File: src/rtl/program_counter_ctx.sv
// rtl/program_counter_ctx.sv - multi-context program counter with per-context saved PC and execution quantum.
// Optional macro PC_QUANTUM_AUTO_EN: automatic round-robin switch when the quantum expires.
module program_counter_ctx #(
  parameter int ADDR_W    = 32,
  parameter int NCTX      = 4,
  parameter int QUANTUM_W = 5,
  parameter int QUANTUM   = 20,
  parameter int RESET_PC  = 0,
  parameter int CTX_W     = $clog2(NCTX)
) (
  input  logic                 Clock,
  input  logic                 Reset,
  input  logic                 j,
  input  logic                 jr,
  input  logic                 branch,
  input  logic                 zero,
  input  logic [ADDR_W-1:0]    AddressJump,
  input  logic                 Halt,
  input  logic                 exec_proc,
  input  logic                 ctx_switch,
  input  logic [CTX_W-1:0]     ctx_next,
  input  logic                 ctx_load,
  input  logic [CTX_W-1:0]     ctx_load_id,
  input  logic [ADDR_W-1:0]    pc_in,
  output logic [ADDR_W-1:0]    pc_out,
  output logic [CTX_W-1:0]     ctx_cur,
  output logic [QUANTUM_W-1:0] pc_counter,
  output logic                 quantum_expired
);

  localparam logic [ADDR_W-1:0]    PC_RST = ADDR_W'(RESET_PC);
  localparam logic [QUANTUM_W-1:0] Q_MAX  = QUANTUM_W'(QUANTUM);

  logic [ADDR_W-1:0]    pc_q;
  logic [ADDR_W-1:0]    saved_pc [NCTX];

  logic                 tk;
  logic                 adv;
  logic [ADDR_W-1:0]    npc;
  logic                 do_switch;
  logic [CTX_W-1:0]     sw_tgt;
  logic                 load_hits_tgt;
  logic                 load_hits_cur;
  logic                 cnt_step;
  logic [ADDR_W-1:0]    pc_nxt;
  logic [CTX_W-1:0]     ctx_nxt;
  logic [QUANTUM_W-1:0] cnt_nxt;
  logic                 flag_nxt;

  always_comb begin
    tk  = (branch && zero) || j || jr;
    adv = tk || !Halt;
    if (tk)
      npc = AddressJump;
    else if (Halt)
      npc = pc_q;
    else
      npc = pc_q + ADDR_W'(1);
  end

  // An explicit request always beats the automatic round-robin target.
  always_comb begin
`ifdef PC_QUANTUM_AUTO_EN
    do_switch = ctx_switch || quantum_expired;
    sw_tgt    = ctx_switch ? ctx_next : ctx_cur + CTX_W'(1);
`else
    do_switch = ctx_switch;
    sw_tgt    = ctx_next;
`endif
    load_hits_tgt = ctx_load && (ctx_load_id == sw_tgt);
    load_hits_cur = ctx_load && (ctx_load_id == ctx_cur);
    cnt_step      = exec_proc && adv && (pc_counter < Q_MAX);
  end

  always_comb begin
    pc_nxt   = npc;
    ctx_nxt  = ctx_cur;
    cnt_nxt  = pc_counter;
    flag_nxt = quantum_expired;
    if (do_switch) begin
      ctx_nxt  = sw_tgt;
      cnt_nxt  = '0;
      flag_nxt = 1'b0;
      // Switching to self keeps the just-committed npc rather than the stale save.
      if (load_hits_tgt)
        pc_nxt = pc_in;
      else if (sw_tgt == ctx_cur)
        pc_nxt = npc;
      else
        pc_nxt = saved_pc[sw_tgt];
    end else if (load_hits_cur) begin
      pc_nxt  = pc_in;
      cnt_nxt = '0;
    end else if (cnt_step) begin
      cnt_nxt  = pc_counter + QUANTUM_W'(1);
      flag_nxt = quantum_expired || (cnt_nxt == Q_MAX);
    end
  end

  always_ff @(posedge Clock) begin
    if (Reset) begin
      pc_q            <= PC_RST;
      ctx_cur         <= '0;
      pc_counter      <= '0;
      quantum_expired <= 1'b0;
      for (int i = 0; i < NCTX; i++)
        saved_pc[i] <= PC_RST;
    end else begin
      pc_q            <= pc_nxt;
      ctx_cur         <= ctx_nxt;
      pc_counter      <= cnt_nxt;
      quantum_expired <= flag_nxt;
      if (do_switch)
        saved_pc[ctx_cur] <= npc;
      // Ordered after the save so a load of the outgoing context wins.
      if (ctx_load)
        saved_pc[ctx_load_id] <= pc_in;
    end
  end

  assign pc_out = pc_q;

endmodule
File: config.mk
export PLATFORM = asap7
export DESIGN_NAME = program_counter_ctx
export DESIGN_NICKNAME = d
export VERILOG_FILES = /design/src/rtl/program_counter_ctx.sv
export SDC_FILE = /design/constraint.sdc
export NUM_CORES = 1
export LEC_CHECK = 0
export BUFFER_PORTS_ARGS = -buffer_cell BUFx3_ASAP7_75t_R
export CAP_MARGIN = 20
export CORE_ASPECT_RATIO = 0.6
export CORE_MARGIN = 1
export CORE_UTILIZATION = 45
export CORNER = WC
export DETAILED_ROUTE_END_ITERATION = 8
export HOLD_SLACK_MARGIN = 10.0
export PLACE_DENSITY = 0.66
export SLEW_MARGIN = 20
export SYNTH_ARGS = -nofsm -noshare
export SYNTH_HDL_FRONTEND = slang
export SYNTH_SLANG_ARGS = --single-unit
File: constraint.sdc
# times in ps, capacitances in fF
create_clock -name Clock -period 742 [get_ports Clock]
set_clock_uncertainty 15 [all_clocks]
set_input_delay 37.1 -clock Clock [delete_from_list [all_inputs] [get_ports Clock]]
set_output_delay 37.1 -clock Clock [all_outputs]
set_load 5 [all_outputs]
==> impl_metrics.toml, run 1 <==
[finish]
multi_input_area_sq_um = 79.05
nets = 1391
n_antenna_cell = 0
nFillCells = 1595
final-seq-area_sq_um = 48.99
postLayoutCellArea_sq_um = 169.0
syn2layout_area_growth_pct = 18.68
final_common_cell = "DFFHQNx1"
mostFrequentLayoutCells = "DFFHQNx1, BUFx2, INVx1"
drive_above_1_share_pct = 48.00

[clock_tree]
numCtsBuffers = 17
cts_tree = "done"
clk_path_buf_depth = 2
clock_latency_ps = 117
cts_root_buf = "BUFx8"
cts_hold_buf = 134
cts_repair_resize_count = 0
cts.reportedPaths.clkPinSlew_ps = 19
ctsHtreeMaxLevel = 4
numClockSinks = 168
postCtsSetupBuffers = 0

[power_and_ir_drop]
peakVddDrop_uv = 1551
p_leak_nw = 2113
powerDensity_nw_per_um2 = 3912

[critical_path]
cp-end-kind = "register"
crit_slowest_cell = "OR4x1"
max_stage_delay_ps = 134
crit_family = "compound AO/OA/AOI/OAI gates"
cp_cell_sequence = "OR4x1 -> OR4x1 -> OA211x2 -> AO221x1 -> OA211x2 -> AO221x1 -> BUFx2"
cp_max_fo = 13
crit_arrival_ps = 741
critPathLaunchType = "register"
cp.required_ps = 834
critPathKind = "reg2reg"
crit_buf_inv = 1

[yosys]
synthFlopType = "DFFHQNx1"
synth_fp_nets = 1184
ys_warn_count = 1
synth-seq-cells = 168
yosysSeqAreaShare_pct = 34.41
synth_area_sq_um = 142.4
synthArstFlopShare_pct = 0
synth_cell_type_count = 36
avgSynthCellArea_sq_um = 0.1287
synth_cells = 1106

[drt]
wirelength_um = 4380
ant_nets = 0
drt_iter0_markers = 426
viasPerCell = 9.018
vias = 12850
wl_per_cell_um = 3.074
drc_errors = 0
drt_pass1_iterations = 4

[sta]
slew_violations = 0
worstMarginPinSlew_ps = 254.0
finalHoldWorstSlack_ps = 13.53
finalCritPeriodShare_pct = 87.49
fin_crit_ps = 649.2
tns_ps = 0
setup_viol = 0
fmax_mhz = 1540
relSlewSlack_pct = 20.64
rsz0062_at_grt = "false"
hold_violations = 0

[floorplanning]
start_util_pct = 46.07
die_w_um = 24.96
die_area_sq_um = 393.9
io_pins = 118
design.core.area_sq_um = 309.1
die_h_um = 15.78
rows = 50

[placement]
dpl-instance-area_sq_um = 151.0
port_buffers = 117
place.gp.congestion = 0.5976
hpwl_um = 2818

[job]
maxCapViolations = 0

[global_route]
grt_max_degree = 84
grt_pass1_wl_um = 6316
grt-ovfl-total = 0
grt.total_usage_pct = 13.27
first_global_vias = 10960

[hold_path]
hold_class = "in2reg"

[outcome]
status = "completed"
==> synthesized netlist by cell type, types with 18 or more instances <==
| library cell | number | share of area [%] |
|---|---|---|
| OR3x1 | 61 | 3.7 |
| OA21x2 | 30 | 2.2 |
| AND2x2 | 49 | 3.0 |
| AO222x2 | 94 | 12 |
| AO22x1 | 18 | 1.7 |
| NAND2x1 | 77 | 4.7 |
| AO21x1 | 50 | 3.1 |
| DFFHQNx1 | 168 | 34 |
| OA211x2 | 102 | 8.4 |
| AND3x1 | 27 | 1.7 |
| AO221x1 | 37 | 3.8 |
| BUFx2 | 91 | 4.7 |
| INVx1 | 163 | 5.0 |
| NOR2x1 | 25 | 1.5 |
==> cells by family (layout without fill, tap and decap cells) <==
logic type	Yosys count	count (layout)	share of synthesized area [%]
compound gates	377	377	35.52
flops	168	168	34.41
xor+xnor	17	17	1.915
simple gates	284	284	18.08
buf+inv	260	479	10.08
==> metal layers <==
metal / wire length, um / GRT usage, % / share of wire, %
M5: 126 / 2.990 / 2.9
M2: 1632 / 34.32 / 37
M3: 1838 / 22.91 / 42
M6: 0 / 0 / 0
M4: 782 / 4.989 / 18
M7: 0 / 0 / 0
==> area by class of cell <==
class / instances / share of cell area, %
multi-input cells: 678 / 46.78
flip-flops and latches: 168 / 28.99
repair buffers: 285 / 13.54
clock buffers: 30 / 4.702
inverters: 163 / 4.219
well taps: 100 / 1.726
clock inverters: 1 / 0.04314
==> flip-flops by register name, summed over array words and instances, names as in the netlist <==
signal / count
saved_pc: 128
pc_counter: 5
ctx_cur: 2
pc_out: 32
quantum_expired: 1
==> path summary, 6_finish.rpt <==
| check | start | end | slack [ps] | depth (start not counted) |
|---|---|---|---|---|
| worst max-delay path | pc_out[4] | pc_out[18] | 93 | 7 |
| worst min register to register | saved_pc[3][16] | saved_pc[3][16] | 86 | 2 |
| worst max register to register | pc_out[4] | pc_out[18] | 93 | 7 |
| worst min-delay path | pc_in[30] | pc_out[30] | 14 | 4 |
==> tightest hold or removal path, delay by kind of cell <==
kind	cells	cell delay (ps)
compound gates	1	42
buf+inv	3	83
==> metrics by stage <==
stage | utilization (%) | power (mW) | worst slack [ps] | std cells
2_1_floorplan | - | 0.3529 | 205.9 | 1106
3_3_place_gp | 48.87 | 0.3864 | 146.6 | 1258
3_5_place_dp | 48.87 | 0.3866 | 134.3 | 1258
4_1_cts | 54.62 | 0.6589 | 104.9 | 1423
5_1_grt | 54.67 | 0.6739 | 81.43 | 1425
6_report | 54.67 | 0.6611 | 92.83 | 1425
==> report_power, final <==
| part | total [mW] | internal (mW) | leakage (nW) | switching, mW |
|---|---|---|---|---|
| sequential | 0.249 | 0.236 | 455 | 0.0124 |
| clock | 0.267 | 0.178 | 172 | 0.0886 |
| combinational | 0.146 | 0.0711 | 1490 | 0.0730 |
| total | 0.661 | 0.485 | 2110 | 0.174 |
Note: power is estimated with default switching activity, not from simulation.
==> run 2: changes to the inputs <==
Settings changed: PLACE_DENSITY 0.66 to 0.68.
Clock period 742 ps to 595 ps, I/O delays scaled along.
==> run 2 against run 1 <==
Net effect: sequential power is 24% higher; sequential share of layout area is 0.75 points lower; global-route usage is 0.24 points higher; largest power group is now registers; worst hold slack worse by 1.2 ps; first-iteration DRC count is 21% higher; combinational power is 30% higher; utilization is 1.4 points higher; design area is 2.6% higher; final cell count is 4.4% higher.
==> impl_metrics.toml, run 2 (synthesis gave the netlist of run 1 again) <==
[drt]
ant_nets = 0
drt_pass1_iterations = 4
drc_errors = 0
wirelength_um = 4412
vias = 13110
wl_per_cell_um = 2.965
viasPerCell = 8.811
drt_iter0_markers = 517

[hold_path]
hold_class = "in2reg"
worstHoldStart = "pc_in[15]"
hold_end = "saved_pc[2][15]"
holdPathStages = 4

[sta]
fmax_mhz = 1705
slew_violations = 0
rsz0062_at_grt = "false"
setup_ws_ps = 8.606
relSlewSlack_pct = 23.14
setup_viol = 0
worstMarginPinSlew_ps = 246.0
hold_violations = 0
fin_crit_ps = 586.4
tns_ps = 0
finalCritPeriodShare_pct = 98.55

[placement]
place_ws_ps = 26.41
dpl.cell_count = 1282
place.gp.congestion = 0.6263
port_buffers = 117
hpwl_um = 2773

[clock_tree]
clk_path_buf_depth = 2
cts_tree = "done"
cts_root_buf = "BUFx8"
numClockSinks = 168
ctsHtreeMaxLevel = 4
numCtsBuffers = 17
cts.reportedPaths.clkPinSlew_ps = 20
clock_latency_ps = 118

[critical_path]
max_stage_delay_ps = 94
r2r-start = "pc_out[18]"
cp_max_fo = 10
r2r_cells = 8
crit_family = "simple AND/OR/NAND/NOR gates"
critPathLaunchType = "register"
critPathKind = "reg2reg"
crit_buf_inv = 2
crit_arrival_ps = 678
cp.required_ps = 687
crit_slowest_cell = "DFFHQNx1"
cp-end-kind = "register"
r2r-end = "pc_out[24]"
r2r_slack_ps = 9
cp_cell_sequence = "OR5x1 -> BUFx3 -> OR4x1 -> OR2x2 -> AO32x1 -> OA211x2 -> AO221x1 -> BUFx2"

[global_route]
grt-ovfl-total = 0
first_global_vias = 11430
grt_max_degree = 91
grt_pass1_wl_um = 6468
grt.total_usage_pct = 13.50

[finish]
final_util_pct = 56.11
mostFrequentLayoutCells = "BUFx2, DFFHQNx1, INVx1"
multi_input_area_sq_um = 79.07
nFillCells = 1572
nets = 1454
syn2layout_area_growth_pct = 21.81
fin_cells = 1488
drive_above_1_share_pct = 50.43
final_common_cell = "BUFx2"
final-seq-area_sq_um = 48.99
n_antenna_cell = 0
regMostFlops = "saved_pc"
largest_register_ff_count = 128

[power_and_ir_drop]
intPower_mw = 0.5826
seq_power_share_pct = 38.4
swShare_pct = 27.20
powerDensity_nw_per_um2 = 4631
p_switching_mw = 0.2185
power_mw = 0.8033
peakVddDrop_uv = 2098
p_leak_nw = 2188
clockPowerShare_pct = 37.9
pwr-share-comb_pct = 23.7

[floorplanning]
die_w_um = 24.96
io_pins = 118
design.core.area_sq_um = 309.1
rows = 50
die_area_sq_um = 393.9
die_h_um = 15.78
start_util_pct = 46.07

[job]
maxCapViolations = 0

[outcome]
status = "completed"
==> run 2: cell types whose count changed in the layout (fill, tap and decap cells not counted), sizes merged <==
cell  previous run  this run
INV            164       167
BUF            315       375
==> run 2: worst reg2reg max path: stages, from the launching register on <==
cell and delay [ps]:
DFFHQNx1 94, OR5x1 93, BUFx3 53, OR4x1 88, OR2x2 46, AO32x1 57
OA211x2 54, AO221x1 46, BUFx2 30
==> run 2: worst max-delay path by stage <==
stage	cells past startpoint	to	slack (ps)	startpoint
floorplan	7	saved_pc[2][31]	59	pc_out[24]
detailed placement	8	pc_out[25]	26	pc_out[2]
global route	8	pc_out[24]	2	pc_out[18]
global placement	8	pc_out[28]	30	pc_out[2]
CTS	8	pc_out[24]	5	pc_out[16]
finish	8	pc_out[24]	9	pc_out[18]
==> run 2: power by group through the flow <==
stage,Combinational [mW],Sequential (mW),Clock (mW)
2_1_floorplan,0.125,0.315,0
3_3_place_gp,0.168,0.315,0
3_5_place_dp,0.169,0.315,0
4_1_cts,0.186,0.308,0.305
5_1_grt,0.197,0.309,0.314
6_report,0.190,0.308,0.305
==> run 2: layout make-up <==
cell class	instances	share of cell area [%]
clock buffers	27	4.018
clock inverters	4	0.1681
inverters	163	4.111
multi-input cells	678	45.59
flip-flops and latches	168	28.24
well taps	100	1.681
repair buffers	348	16.19
==> run 2: layer usage <==
layer / GRT usage (%) / vias to the layer above / routed length, um
M7: 0 / - / 0
M6: 0 / 0 / 0
M5: 3.095 / 0 / 131
M4: 5.008 / 164 / 728
M3: 24.56 / 1330 / 1938
M2: 33.47 / 6975 / 1613
M1: - / 4642 / -
==> run 2: repair_timing <==
item | in CTS | in global routing
resized for setup | 0 | 2
endpoints found under the hold margin | 164 | 5
hold buffers | 167 | 4
setup buffers | 0 | 2
setup endpoints to repair | 0 | 5
==> run 2: per-stage QoR <==
| stage | hold WS (ps) | instance area [sq um] |
|---|---|---|
| 6_report | 12.30 | 173.4 |
| 5_1_grt | 10.65 | 173.4 |
| 4_1_cts | 10.13 | 172.3 |
| 3_5_place_dp | 48.28 | 152.9 |
| 3_3_place_gp | 47.00 | 152.9 |
| 2_1_floorplan | 7.753 | 142.4 |
